This run uses the IHP SG13G2 PDK with a modified .lib file. The gates' delay, capacitance and power values were changed, so the results differ from those of the original IHP SG13G2. The other PDK files (.lef, .gds, wire RC) are unchanged.

===== config.mk =====
export PLATFORM = ihp-sg13g2
export DESIGN_NAME = mem_port_arbiter
export DESIGN_NICKNAME = d
export VERILOG_FILES = /design/src/rtl/mem_port_arbiter.sv
export SDC_FILE = /design/constraint.sdc
export NUM_CORES = 1
export LEC_CHECK = 0
export ABC_AREA = 1
export BUFFER_PORTS_ARGS = -buffer_cell sg13g2_buf_2
export CAP_MARGIN = 20
export CORE_ASPECT_RATIO = 1.1
export CORE_MARGIN = 22
export CORE_UTILIZATION = 50
export DETAILED_ROUTE_END_ITERATION = 12
export LIB_FILES = /design/modified/sg13g2_stdcell_typ_1p20V_25C.lib
export MAX_ROUTING_LAYER = Metal4
export PLACE_DENSITY_LB_ADDON = 0.2
export SLEW_MARGIN = 20
export SYNTH_ARGS = -nofsm -noshare
export SYNTH_HDL_FRONTEND = slang
export SYNTH_SLANG_ARGS = --single-unit

===== constraint.sdc =====
create_clock -name clk -period 3.5 [get_ports clk]
set_input_delay 0.35 -clock clk [delete_from_list [all_inputs] [get_ports clk]]
set_output_delay 0.35 -clock clk [all_outputs]
set_load 0.03 [all_outputs]

===== src/rtl/mem_port_arbiter.sv =====
// Shares one DRAM port between icache and dcache miss traffic using alternating
// priority, with a per-transaction watchdog and the core-wide miss stall.
module mem_port_arbiter #(
    parameter int ADDR_W  = 16,
    parameter int LINE_W  = 128,
    parameter int TIMEOUT = 255
) (
    input  logic              clk,
    input  logic              reset,
    input  logic              ic_req,
    input  logic [ADDR_W-1:0] ic_addr,
    output logic              ic_done,
    output logic [LINE_W-1:0] ic_rdata,
    input  logic              dc_req,
    input  logic              dc_rw,
    input  logic [ADDR_W-1:0] dc_addr,
    input  logic [LINE_W-1:0] dc_wdata,
    output logic              dc_done,
    output logic [LINE_W-1:0] dc_rdata,
    output logic              mem_valid,
    output logic              mem_rw,
    output logic [ADDR_W-1:0] mem_addr,
    output logic [LINE_W-1:0] mem_wdata,
    input  logic              mem_ready,
    input  logic [LINE_W-1:0] mem_rdata,
    output logic              cache_miss_stall,
    output logic              mem_err
);
    localparam int CNT_W = $clog2(TIMEOUT + 1);

    typedef enum logic [1:0] {IDLE, SERVE_I, SERVE_D, RESP} state_t;

    state_t              state_reg, state_next;
    logic                last_grant_d_reg;
    logic [CNT_W-1:0]    cnt_reg;
    logic                mem_valid_reg;
    logic                mem_rw_reg;
    logic [ADDR_W-1:0]   mem_addr_reg;
    logic [LINE_W-1:0]   mem_wdata_reg;
    logic [LINE_W-1:0]   ic_rdata_reg;
    logic [LINE_W-1:0]   dc_rdata_reg;
    logic                mem_err_reg;

    logic grant_d;
    logic serving;
    logic timed_out;

    // On a tie the side that did not win last time gets the port.
    assign grant_d   = dc_req & (~ic_req | ~last_grant_d_reg);
    assign serving   = (state_reg == SERVE_I) || (state_reg == SERVE_D);
    assign timed_out = ~mem_ready && (cnt_reg == CNT_W'(TIMEOUT));

    // State register
    always_ff @(posedge clk) begin
        if (!reset) state_reg <= IDLE;
        else        state_reg <= state_next;
    end

    // Next-state logic
    always_comb begin
        state_next = state_reg;
        case (state_reg)
            IDLE:    if (ic_req || dc_req) state_next = grant_d ? SERVE_D : SERVE_I;
            SERVE_I,
            SERVE_D: if (mem_ready || timed_out) state_next = RESP;
            RESP:    state_next = IDLE;
            default: state_next = IDLE;
        endcase
    end

    // Datapath: request latching, response capture and watchdog
    always_ff @(posedge clk) begin
        if (!reset) begin
            last_grant_d_reg <= 1'b1;
            cnt_reg          <= '0;
            mem_valid_reg    <= 1'b0;
            mem_rw_reg       <= 1'b0;
            mem_addr_reg     <= '0;
            mem_wdata_reg    <= '0;
            ic_rdata_reg     <= '0;
            dc_rdata_reg     <= '0;
            mem_err_reg      <= 1'b0;
        end else begin
            case (state_reg)
                IDLE: begin
                    if (ic_req || dc_req) begin
                        mem_valid_reg <= 1'b1;
                        cnt_reg       <= '0;
                        mem_rw_reg    <= grant_d ? dc_rw : 1'b0;
                        mem_addr_reg  <= grant_d ? dc_addr : ic_addr;
                        mem_wdata_reg <= grant_d ? dc_wdata : '0;
                    end
                end
                SERVE_I, SERVE_D: begin
                    if (mem_ready || timed_out) begin
                        mem_valid_reg    <= 1'b0;
                        last_grant_d_reg <= (state_reg == SERVE_D);
                        if (timed_out) mem_err_reg <= 1'b1;
                        // Writes and aborted transactions return an all-zero line.
                        if (state_reg == SERVE_D)
                            dc_rdata_reg <= (mem_rw_reg || timed_out) ? '0 : mem_rdata;
                        else
                            ic_rdata_reg <= timed_out ? '0 : mem_rdata;
                    end else begin
                        cnt_reg <= cnt_reg + CNT_W'(1);
                    end
                end
                default: ;
            endcase
        end
    end

    // Output logic
    always_comb begin
        ic_done = (state_reg == RESP) && !last_grant_d_reg;
        dc_done = (state_reg == RESP) &&  last_grant_d_reg;
        // The completed side's request is still high during its done cycle;
        // masking it lets the core advance in that cycle.
        cache_miss_stall = (ic_req & ~ic_done) | (dc_req & ~dc_done) | serving;
    end

    assign mem_valid = mem_valid_reg;
    assign mem_rw    = mem_rw_reg;
    assign mem_addr  = mem_addr_reg;
    assign mem_wdata = mem_wdata_reg;
    assign ic_rdata  = ic_rdata_reg;
    assign dc_rdata  = dc_rdata_reg;
    assign mem_err   = mem_err_reg;

endmodule


===== ihp-sg13g2_excerpts/config.mk =====
# Some lines of ihp-sg13g2/config.mk
# A value set with ?= is a default, which the design's own settings replace.
export DONT_USE_CELLS += \
sg13g2_lgcp_1 \
sg13g2_sighold \
sg13g2_slgcp_1 \
sg13g2_dfrbp_2
export IO_PLACER_V ?= Metal2
export IO_PLACER_H ?= Metal3
export CORE_MARGIN ?= 17.5
export PLACE_DENSITY ?= 0.65
export MIN_ROUTING_LAYER    ?= Metal2
export MAX_ROUTING_LAYER    ?= Metal5

===== ihp-sg13g2_excerpts/tech.lef =====
# Some lines of ihp-sg13g2/lef/sg13g2_tech.lef
LAYER Metal2
  TYPE ROUTING ;
  DIRECTION VERTICAL ;
  PITCH 0.48 ;
  WIDTH 0.20 ;
END Metal2
LAYER Metal3
  TYPE ROUTING ;
  DIRECTION HORIZONTAL ;
  PITCH 0.42 ;
  WIDTH 0.20 ;
END Metal3
LAYER Metal4
  TYPE ROUTING ;
  DIRECTION VERTICAL ;
  PITCH 0.48 ;
  WIDTH 0.20 ;
END Metal4
LAYER Metal5
  TYPE ROUTING ;
  DIRECTION HORIZONTAL ;
  PITCH 0.42 ;
  WIDTH 0.20 ;
END Metal5
# Some lines of ihp-sg13g2/lef/sg13g2_stdcell.lef
SITE CoreSite
  CLASS CORE ;
  SIZE 0.48 BY 3.78 ;
END CoreSite

===== ihp-sg13g2_excerpts/setRC.tcl =====
# Some lines of ihp-sg13g2/setRC.tcl
# Resistance in kohm and capacitance in pF, per um of wire. Final timing uses extracted values instead.
set_layer_rc -layer Metal2 -resistance 2.53519E-03 -capacitance 1.69121E-04
set_layer_rc -layer Metal3 -resistance 1.54329E-03 -capacitance 1.82832E-04
set_layer_rc -layer Metal4 -resistance 6.31424E-04 -capacitance 1.66454E-04
set_layer_rc -layer Metal5 -resistance 6.84051E-04 -capacitance 8.57431E-05
set_wire_rc -signal -resistance 2.07259E-03 -capacitance 1.73072E-04
set_wire_rc -clock -resistance 2.48603E-03 -capacitance 1.44812E-04

===== ihp-sg13g2_excerpts/modified/cells.lib =====
/* Modified .lib (not the original IHP SG13G2 values) */
/* An excerpt, not the whole library; the values are the modified ones that the flow read. It holds,
   for a selection of cell families, the type with the most total area after synthesis (run 1). Some
   cells of the worst setup path after synthesis (run 1) are included. Some of that path's arcs have
   their delay table, with only the index points near the path's slews and loads. Of an arc's
   conditions, only those that set its delay on the path are kept. Further tables are examples, with
   their first few index points only. Everything else is left out. */
/* /design/modified/sg13g2_stdcell_typ_1p20V_25C.lib (modified) */
library (sg13g2_stdcell_typ_1p20V_25C) {
  delay_model : table_lookup;
  capacitive_load_unit (1,pf);
  leakage_power_unit : "1pW";
  time_unit : "1ns";
  voltage_unit : "1V";
  input_threshold_pct_fall : 50;
  input_threshold_pct_rise : 50;
  nom_voltage : 1.2;
  output_threshold_pct_fall : 50;
  output_threshold_pct_rise : 50;
  slew_lower_threshold_pct_fall : 20;
  slew_lower_threshold_pct_rise : 20;
  slew_upper_threshold_pct_fall : 80;
  slew_upper_threshold_pct_rise : 80;
  power_lut_template (POWER_7x7ds1) {
    variable_1 : input_transition_time;
    variable_2 : total_output_net_capacitance;
  }
  lu_table_template (TIMING_DELAY_7x7ds1) {
    variable_1 : input_net_transition;
    variable_2 : total_output_net_capacitance;
  }
  power_lut_template (passive_POWER_7x1ds1) {
    variable_1 : input_transition_time;
  }
  cell (sg13g2_a21oi_1) {
    area : 9.072;
    cell_leakage_power : 76.6996;
    pin (Y) {
      direction : "output";
      function : "!((A1*A2)+B1)";
      timing () {
        related_pin : "B1";
        timing_sense : negative_unate;
        timing_type : combinational;
        when : "(A1 * !A2)";
        cell_rise (TIMING_DELAY_7x7ds1) {
          index_1 ("0.0186, 0.0966");
          index_2 ("0.001, 0.0234, 0.039");
          values ( \
            "0.0845209, 0.339755, 0.512759", \
            "0.136516, 0.407057, 0.580535" \
          );
        }
      }
    }
    pin (A1) {
      direction : "input";
      capacitance : 0.00346601;
    }
    pin (A2) {
      direction : "input";
      capacitance : 0.00350691;
    }
    pin (B1) {
      direction : "input";
      capacitance : 0.00331003;
    }
  }
  cell (sg13g2_and3_1) {
    area : 12.7008;
    cell_leakage_power : 108.53;
    pin (X) {
      direction : "output";
      function : "(A*B*C)";
      timing () {
        related_pin : "A";
        timing_sense : positive_unate;
        timing_type : combinational;
        cell_rise (TIMING_DELAY_7x7ds1) {
          index_1 ("0.0186, 0.0966");
          index_2 ("0.001, 0.0234, 0.039");
          values ( \
            "0.123164, 0.226746, 0.286975", \
            "0.166729, 0.271011, 0.331635" \
          );
        }
      }
    }
    pin (A) {
      direction : "input";
      capacitance : 0.00243429;
    }
    pin (B) {
      direction : "input";
      capacitance : 0.00241383;
    }
    pin (C) {
      direction : "input";
      capacitance : 0.00242158;
    }
  }
  cell (sg13g2_buf_1) {
    area : 7.2576;
    cell_leakage_power : 100.388;
    pin (X) {
      direction : "output";
      function : "A";
    }
    pin (A) {
      direction : "input";
      capacitance : 0.00233129;
    }
  }
  cell (sg13g2_buf_4) {
    area : 14.5152;
    pin (X) {
      direction : "output";
      function : "A";
      timing () {
        related_pin : "A";
        timing_sense : positive_unate;
        timing_type : combinational;
        cell_fall (TIMING_DELAY_7x7ds1) {
          index_1 ("0.0186, 0.0966, 0.174");
          index_2 ("0.001, 0.0936");
          values ( \
            "0.098038, 0.198834", \
            "0.156757, 0.259136", \
            "0.195504, 0.301159" \
          );
        }
      }
    }
    pin (A) {
      direction : "input";
      capacitance : 0.00381321;
    }
  }
  cell (sg13g2_dfrbpq_1) {
    area : 48.9888;
    cell_leakage_power : 444.149;
    pin (Q) {
      direction : "output";
      function : "IQ";
      timing () {
        related_pin : "CLK";
        timing_sense : non_unate;
        timing_type : rising_edge;
        cell_rise (TIMING_DELAY_7x7ds1) {
          index_1 ("0.0186, 0.0966");
          index_2 ("0.001, 0.0234");
          values ( \
            "0.221963, 0.31461", \
            "0.275314, 0.368777" \
          );
        }
      }
    }
    pin (CLK) {
      direction : "input";
      capacitance : 0.00304665;
      internal_power () {
        rise_power (passive_POWER_7x1ds1) {
          index_1 ("0.0186, 0.0966, 0.174");
          values ( \
            "0.00806416, 0.00778216, 0.00780144" \
          );
        }
      }
    }
    pin (D) {
      direction : "input";
      capacitance : 0.00156158;
    }
    pin (RESET_B) {
      direction : "input";
      capacitance : 0.00559533;
    }
    ff (IQ,IQN) {
      clear : "RESET_B'";
      clocked_on : "CLK";
      next_state : "D";
    }
  }
  cell (sg13g2_inv_1) {
    area : 5.4432;
    cell_leakage_power : 45.3623;
    pin (Y) {
      direction : "output";
      function : "!(A)";
      timing () {
        related_pin : "A";
        timing_sense : negative_unate;
        timing_type : combinational;
        cell_rise (TIMING_DELAY_7x7ds1) {
          index_1 ("0.0186, 0.0966");
          index_2 ("0.001, 0.0234");
          values ( \
            "0.0252946, 0.104423", \
            "0.0489951, 0.156676" \
          );
        }
      }
    }
    pin (A) {
      direction : "input";
      capacitance : 0.00278143;
    }
  }
  cell (sg13g2_nand2_2) {
    area : 10.8864;
    pin (Y) {
      direction : "output";
      function : "!(A*B)";
      timing () {
        related_pin : "A";
        timing_sense : negative_unate;
        timing_type : combinational;
        cell_fall (TIMING_DELAY_7x7ds1) {
          index_1 ("0.0966, 0.174, 0.3294");
          index_2 ("0.001, 0.0468");
          values ( \
            "0.0749429, 0.261623", \
            "0.0931075, 0.316998", \
            "0.117557, 0.404122" \
          );
        }
      }
    }
    pin (A) {
      direction : "input";
      capacitance : 0.00559162;
    }
    pin (B) {
      direction : "input";
      capacitance : 0.00571313;
    }
  }
  cell (sg13g2_nand3_1) {
    area : 9.072;
    cell_leakage_power : 43.5924;
    pin (Y) {
      direction : "output";
      function : "!(A*B*C)";
      timing () {
        related_pin : "A";
        timing_sense : negative_unate;
        timing_type : combinational;
        cell_fall (TIMING_DELAY_7x7ds1) {
          index_1 ("0.174, 0.3294");
          index_2 ("0.001, 0.0234, 0.039");
          values ( \
            "0.131875, 0.388587, 0.535572", \
            "0.166545, 0.479259, 0.640831" \
          );
        }
      }
      internal_power () {
        related_pin : "C";
        rise_power (POWER_7x7ds1) {
          index_1 ("0.0186, 0.0966, 0.174");
          index_2 ("0.001, 0.0234, 0.039");
          values ( \
            "0.00121075, 0.00121689, 0.00119649", \
            "0.00110145, 0.00116196, 0.00115898", \
            "0.00113228, 0.00113292, 0.00114929" \
          );
        }
      }
    }
    pin (A) {
      direction : "input";
      capacitance : 0.00287977;
    }
    pin (B) {
      direction : "input";
      capacitance : 0.00300949;
    }
    pin (C) {
      direction : "input";
      capacitance : 0.00297917;
    }
  }
  cell (sg13g2_nor2_1) {
    area : 7.2576;
    cell_leakage_power : 49.7541;
    pin (Y) {
      direction : "output";
      function : "!(A+B)";
    }
    pin (A) {
      direction : "input";
      capacitance : 0.00419614;
    }
    pin (B) {
      direction : "input";
      capacitance : 0.0040283;
    }
  }
  cell (sg13g2_nor3_2) {
    area : 16.3296;
    pin (Y) {
      direction : "output";
      function : "!(A+B+C)";
      timing () {
        related_pin : "C";
        timing_sense : negative_unate;
        timing_type : combinational;
        cell_rise (TIMING_DELAY_7x7ds1) {
          index_1 ("0.174, 0.3294, 0.6408");
          index_2 ("0.001, 0.0468");
          values ( \
            "0.120659, 0.451365", \
            "0.148879, 0.536844", \
            "0.18966, 0.676668" \
          );
        }
      }
    }
    pin (A) {
      direction : "input";
      capacitance : 0.00794837;
    }
    pin (B) {
      direction : "input";
      capacitance : 0.00793748;
    }
    pin (C) {
      direction : "input";
      capacitance : 0.00768915;
    }
  }
  cell (sg13g2_o21ai_1) {
    area : 9.072;
    cell_leakage_power : 86.1152;
    pin (Y) {
      direction : "output";
      function : "!((A1+A2)*B1)";
      timing () {
        related_pin : "A2";
        timing_sense : negative_unate;
        timing_type : combinational;
        cell_rise (TIMING_DELAY_7x7ds1) {
          index_1 ("0.174, 0.3294, 0.6408");
          index_2 ("0.001, 0.0234");
          values ( \
            "0.125909, 0.332682", \
            "0.160458, 0.407731", \
            "0.211449, 0.527553" \
          );
        }
      }
      internal_power () {
        related_pin : "B1";
        rise_power (POWER_7x7ds1) {
          index_1 ("0.0186, 0.0966");
          index_2 ("0.001, 0.0234");
          values ( \
            "0.00110473, 0.00143974", \
            "0.00100468, 0.00128577" \
          );
        }
      }
    }
    pin (A1) {
      direction : "input";
      capacitance : 0.00343898;
    }
    pin (A2) {
      direction : "input";
      capacitance : 0.00340741;
    }
    pin (B1) {
      direction : "input";
      capacitance : 0.00327382;
    }
  }
  cell (sg13g2_tiehi) {
    area : 7.2576;
    cell_leakage_power : 54.0015;
    pin (L_HI) {
      direction : "output";
      function : "1";
    }
  }
}

The following results are with the modified .lib, not the original.
---- The excerpt's cells in the synthesized netlist (run 1) ----
instances and area
  library cell     number  area (um^2)
  dfrbpq_1         414     20,281.4
  o21ai_1          369     3,347.6
  nand3_1          208     1,887.0
  inv_1            256     1,393.5
  a21oi_1          129     1,170.3
  buf_1            150     1,088.6
  nor2_1           93      675.0
  buf_4            4       58.1
  nor3_2           1       16.3
  and3_1           1       12.7
  nand2_2          1       10.9
  tiehi            1       7.3
  other types (7)  405     3,527.2
  all cells        2,032   33,475.7

---- Cell delays on the worst setup path before layout (run 1) ----
Ideal clock, no wire load.
start of the path
  kind .................................... reg-to-reg
  launch clock arrival .................... 0.0000 ns
arc by arc
  library cell  arc     edges       input slew (ns)  output load (pF)  arc delay (ns)  arrival at the output (ns)
  dfrbpq_1      CLK->Q  rise->rise  0.0000           0.0130            0.2589          0.2589
  nand3_1       B->Y    rise->fall  0.0899           0.0171            0.2773          0.5362
  nor3_2        C->Y    fall->rise  0.2541           0.0200            0.2850          0.8212
  nand3_1       A->Y    rise->fall  0.2707           0.0066            0.2258          1.0471
  o21ai_1       A2->Y   fall->rise  0.1815           0.0115            0.2258          1.2728
  nand2_2       A->Y    rise->fall  0.1938           0.0117            0.1504          1.4233
  buf_2         A->X    fall->fall  0.1150           0.0301            0.2247          1.6480
  buf_4         A->X    fall->fall  0.0938           0.0323            0.1893          1.8373
  a21oi_1       B1->Y   fall->rise  0.0647           0.0041            0.1522          1.9894
  nor2_1        B->Y    rise->fall  0.1350           0.0016            0.0736          2.0630
at the end point
  arrival ................................. 2.0630 ns
  data required time ...................... 3.3180 ns
  path slack .............................. 1.2550 ns

The following results are with the modified .lib, not the original.
==> impl_metrics.ini, run 1 <==
[outcome]
outcome = finished, final reports clean

[clocking]
htreeDepth = 3
path_clk_slew_ps = 50
cts-resized-gates = 0
clkSinkCount = 414
cts_tree = done
cts_buffer_depth = 3
clk_latency_ps = 600
cts_made_buffers = 61
cts_root_buf = buf_8

[critical_path]
end_kind = flip-flop
path_cells = nand3_1 > nor3_2 > nand3_1 > o21ai_1 > nand2_2 > buf_1 > buf_2 > buf_1 > a21oi_1 > nor2_1
crit_slowest_cell = nor3_2
crit_type = flip-flop to flip-flop
crit_buf_inv = 3
timing.rr.end = ic_rdata[100]
cp.required_ps = 3910
start_kind = flip-flop
reg2reg_depth = 10
regToRegSetupSlack_ps = 310
cpPeakStageDelay_ps = 360
worstPathArrival_ps = 3600
r2r-start = cnt_reg[0]
crit_family = simple AND/OR/NAND/NOR gates
path_depth = 10
worstPathMaxFanout = 8

[sta]
tightest_slew_ps = 831
fanout_violations = 0
final_max_slew_viol_count = 0
slew_headroom = 0.669
post-route-min-period_ps = 3190
finClkSkew_ps = 9.10
fin_worst_hold_slack_ps = 42.4
setup_tns_ps = 0
max_freq_ghz = 0.313
rsz0062_at_grt = no
setup_viol = 0
hold_viol_final = 0
period_share = 0.912

[route]
ant_nets = 0
wl_metal4_um = 6180
vias = 19100
drt-wirelength-per-cell_um = 30.5
first_pass_iters = 5
drt_iter0_markers = 1272
metal2Wirelength_um = 53900
wirelength_um = 104000
dr_wl_metal3_um = 44200
drcViolationCount = 0
vias_per_cell = 5.60

[pwr]
p_leak_nw = 1300
vdd_drop_max_mv = 5.56
power_density_nw_per_um2 = 218

[floorplan]
die_h_um = 315
dieArea_um2 = 91700
taps = 0
rows = 71
num_io_pins = 700
start_util = 0.507
core_um2 = 66100
die_x_um = 291

[logic_synthesis]
synth_area_um2 = 33500
synth_ff_type = dfrbpq_1
synth_top_area_frac = 0.606
synthTopCellsByArea = dfrbpq_1 61%, o21ai_1 10%, nand3_1 5.6%
yosysUniqueCellTypes = 19
yosys-top-cells-count = 414 x dfrbpq_1, 369 x o21ai_1, 256 x inv_1, 208 x nand2_1, 208 x nand3_1
ys_seq_area_frac = 0.606
yosysWarnings = 1
synth.most_common_cell = dfrbpq_1
ys_seq_elements = 414
synthCells = 2032
synth.avg_cell_area_um2 = 16.5
yosysTopAreaCell = dfrbpq_1

[global_route]
antenna_found_initial = 0
grt_use_total = 0.196
grt_pass1_vias = 18700
grt_pass1_wl_um = 147000
grt_max_degree = 9
overflow = 0

[worst_hold_path]
hold_path_end = mem_wdata[79]
hold_path_depth = 3
hp-class = input pin to flip-flop
min_from = dc_wdata[79]

[placed_design]
place_congestion = 0.815
dp_hpwl_um = 82900
io_buffers = 699
place_area_um2 = 43600
placed_cells = 3244

[layout]
final_area_um2 = 48100
syn_to_final_growth_pct = 43.8
nNetsFinal = 3712
finalNonFillerCells = 3421
drive_above_1_share = 0.233
num_antenna_cells = 0

[flow_run]
cap_violations = 0
[worst reg2reg max path, stage by stage (launching register included)]
cell	delay (ps)
dfrbpq_1	320
nand3_1	270
nor3_2	360
nand3_1	260
o21ai_1	270
nand2_2	270
buf_1	310
buf_2	270
buf_1	300
a21oi_1	260
nor2_1	110
[area by class of cell]
class	instances	area (µm²)
Timing Repair Buffer	1091	10300
Tie cell	414	3000
Fill cell	2990	17900
Multi-Input combinational cell	1178	10400
Clock inverter	1	7.26
Clock buffer	65	2750
Inverter	258	1410
Sequential cell	414	20300
[how the worst max path moves through the flow]
stage / slack (ps) / from / end
after CTS: 240 / cnt_reg[0] / ic_rdata[100]
after detailed placement: 280 / cnt_reg[0] / ic_rdata[87]
after global placement: 480 / cnt_reg[0] / ic_rdata[21]
after floorplan: 1260 / cnt_reg[0] / ic_rdata[111]
after global routing: 90 / cnt_reg[1] / ic_rdata[100]
final: 310 / cnt_reg[0] / ic_rdata[100]
[placed cells by master (no fill, tap or decap)]
master,netlist,routed
buf_8,0,14
and3_1,1,1
nand4_1,129,129
inv_1,256,256
o21ai_1,369,369
dlygate4sd3_1,0,110
tiehi,1,414
dfrbpq_1,414,414
inv_2,2,3
nand2_2,1,1
nand3_1,208,208
nor2b_1,4,4
nor2_1,93,93
a21oi_1,129,129
buf_16,0,56
nor3_2,1,1
nand2_1,208,208
buf_2,27,721
buf_1,150,255
nand2b_1,34,34
nor3_1,1,1
[power breakdown]
group          switching, mW  total (mW)  internal (mW)
logic                   1.10        1.57          0.473
clock network           1.44        3.82           2.38
registers              0.139        5.11           4.97
total                   2.68        10.5           7.83
[layer usage]
layer	GRT usage	part of all wire	vias up
Metal5	-	0	-
Metal1	-	-	9479
Metal4	0.00931	0.059	0
Metal3	0.213	0.42	766
Metal2	0.360	0.52	8898
[cells by family (layout without fill, tap and decap cells)]
kind of cell	Yosys count	in the layout	share of synthesized area
AOI/OAI and AO/OA	498	498	0.135
buffers and inverters	439	1415	0.0836
DFF	414	414	0.606
other	1	414	0.000217
and+or+nand+nor	680	680	0.175
[metrics by stage]
| stage | worst slack [ps] | utilization | total power [mW] |
|---|---|---|---|
| 3_3_place_gp | 483 | 0.659 | 6.60 |
| 4_1_cts | 245 | 0.723 | 10.5 |
| 5_1_grt | 89.1 | 0.729 | 10.8 |
| 3_5_place_dp | 277 | 0.660 | 6.64 |
| 6_report | 308 | 0.729 | 10.5 |
| 2_1_floorplan | 1260 | - | 5.95 |
[what timing repair did]
item / CTS / global route
endpoints found under the hold margin: 86 / 24
setup buffers: 0 / 1
hold buffers: 86 / 24
setup endpoints to repair: 0 / 18
Note: power is estimated with default switching activity, not from simulation.
==> run 2, diff against run 1 <==
--- a/config.mk
+++ b/config.mk
@@ -10,11 +10,11 @@
 export CAP_MARGIN = 20
 export CORE_ASPECT_RATIO = 1.1
 export CORE_MARGIN = 22
-export CORE_UTILIZATION = 50
+export CORE_UTILIZATION = 55
 export DETAILED_ROUTE_END_ITERATION = 12
 export LIB_FILES = /design/modified/sg13g2_stdcell_typ_1p20V_25C.lib
 export MAX_ROUTING_LAYER = Metal4
-export PLACE_DENSITY_LB_ADDON = 0.2
+export PLACE_DENSITY = 0.88
 export SLEW_MARGIN = 20
 export SYNTH_ARGS = -nofsm -noshare
 export SYNTH_HDL_FRONTEND = slang
The following results are with the modified .lib, not the original.
==> impl_metrics.ini, run 2 (synthesis results as in run 1) <==
[global_route]
grt_pass1_wl_um = 164000
use_metal3 = 0.233
grt_use_total = 0.236
overflow = 0
grt_pass1_vias = 19700
metal4_usage = 0.0295
antenna_found_initial = 0
grt_max_degree = 9
grt.busiest_layer = Metal2
use_metal2 = 0.448

[critical_path]
worstPathArrival_ps = 3620
crit_slowest_cell = nor3_2
worstPathMaxFanout = 8
start_kind = flip-flop
path_cells = nand3_1 > nor3_2 > nand3_1 > o21ai_1 > nand2_2 > inv_2 > buf_8 > buf_1 > buf_1 > o21ai_1 > nor2_1
end_kind = flip-flop
regToRegSetupSlack_ps = 240
cpPeakStageDelay_ps = 340
cp.required_ps = 3850
crit_type = flip-flop to flip-flop

[sta]
final_max_slew_viol_count = 0
tightest_slew_ps = 660
post-route-min-period_ps = 3260
setup_viol = 0
hold_viol_final = 0
max_freq_ghz = 0.306
finClkSkew_ps = 20.0
period_share = 0.932
fin_ws_ps = 237
fanout_violations = 0
slew_headroom = 0.737

[route]
drt_iter0_markers = 2493
wirelength_um = 121000
vias = 21600
vias_per_cell = 6.38
drt-wirelength-per-cell_um = 35.7
ant_nets = 0
first_pass_iters = 5
drcViolationCount = 0

[layout]
layout_common_cells = 720 x buf_2, 414 x dfrbpq_1, 414 x tiehi
syn_to_final_growth_pct = 42.1
finalNonFillerCells = 3388
num_antenna_cells = 0
nNetsFinal = 3679
final_util = 0.788
drive_above_1_share = 0.236
final_common_cell = buf_2

[floorplan]
die_x_um = 279
dieArea_um2 = 84500
rows = 68
start_util = 0.555
num_io_pins = 700
core_um2 = 60300
die_h_um = 303
taps = 0

[clocking]
cts_buffer_depth = 3
path_clk_slew_ps = 50
clk_latency_ps = 610
cts_made_buffers = 61
cts_root_buf = buf_8
clkSinkCount = 414
htreeDepth = 3
cts_tree = done

[placed_design]
placed_cells = 3244
place_congestion = 0.811
pre_cts_ws_ps = 283
dp_hpwl_um = 85200
io_buffers = 699

[worst_hold_path]
hp-class = input pin to flip-flop

[pwr]
power_density_nw_per_um2 = 224
p_leak_nw = 1060
vdd_drop_max_mv = 4.39

[outcome]
outcome = finished, final reports clean

[flow_run]
cap_violations = 0
==> run 2: cell types whose count changed in the layout (fill, tap and decap cells not counted) <==
cell	delta
buf_2	-1
dlygate4sd3_1	-38
a21oi_1	-1
a21oi_2	+1
buf_1	+3
buf_4	+5
buf_8	-2
==> run 2: critical path: cells and delay by family, from the launching register on <==
kind	cells	cell delay, ps
compound gates	2	430
flops	1	310
simple gates	5	1260
buf+inv	4	1020
==> run 2: repair_timing <==
| action | in CTS | in global routing |
|---|---|---|
| endpoints found under the hold margin | 48 | 24 |
| gates resized for setup | 0 | 3 |
| setup endpoints to repair | 0 | 49 |
| hold buffers | 48 | 24 |
| setup buffers | 0 | 6 |
==> run 2: through the flow <==
| stage | area (µm²) | total power, mW | setup TNS, ps | hold WS, ps |
|---|---|---|---|---|
| 3_5_place_dp | 43600 | 6.65 | 0 | 404 |
| 3_3_place_gp | 43600 | 6.59 | 0 | 400 |
| 2_1_floorplan | 36500 | 5.95 | 0 | 449 |
| 6_report | 47600 | 10.7 | 0 | 40.8 |
| 5_1_grt | 47600 | 10.9 | -47.2 | 4.11 |
| 4_1_cts | 47100 | 10.5 | 0 | 0.240 |
==> run 2: final cells by class <==
type / instances / area (µm²)
sequential: 414 / 20300
fill: 2167 / 12800
multi-input combinational: 1178 / 10400
timing repair buffer: 1058 / 9720
tie: 414 / 3000
clock buffer: 65 / 2750
inverter: 258 / 1410
clock inverter: 1 / 7.26
==> run 2: worst paths after layout <==
path,from,end,cells past startpoint
hold reg to reg,mem_wdata[90],mem_wdata[90],2
setup reg to reg,cnt_reg[1],ic_rdata[11],11
hold / removal,dc_wdata[36],mem_wdata[36],3
setup / recovery,cnt_reg[1],ic_rdata[11],11
==> run 2: power by group <==
part / internal (mW) / switching, mW / total (mW)
registers: 4.97 / 0.154 / 5.13
clock network: 2.38 / 1.53 / 3.91
logic: 0.451 / 1.18 / 1.63
total: 7.80 / 2.86 / 10.7
==> run 2: per-layer routing <==
| layer | routed length (µm) | part of all wire | vias up |
|---|---|---|---|
| Metal5 | 0 | 0 | - |
| Metal4 | 15300 | 0.13 | 0 |
| Metal3 | 46200 | 0.38 | 1816 |
| Metal2 | 59300 | 0.49 | 10400 |
| Metal1 | - | - | 9414 |
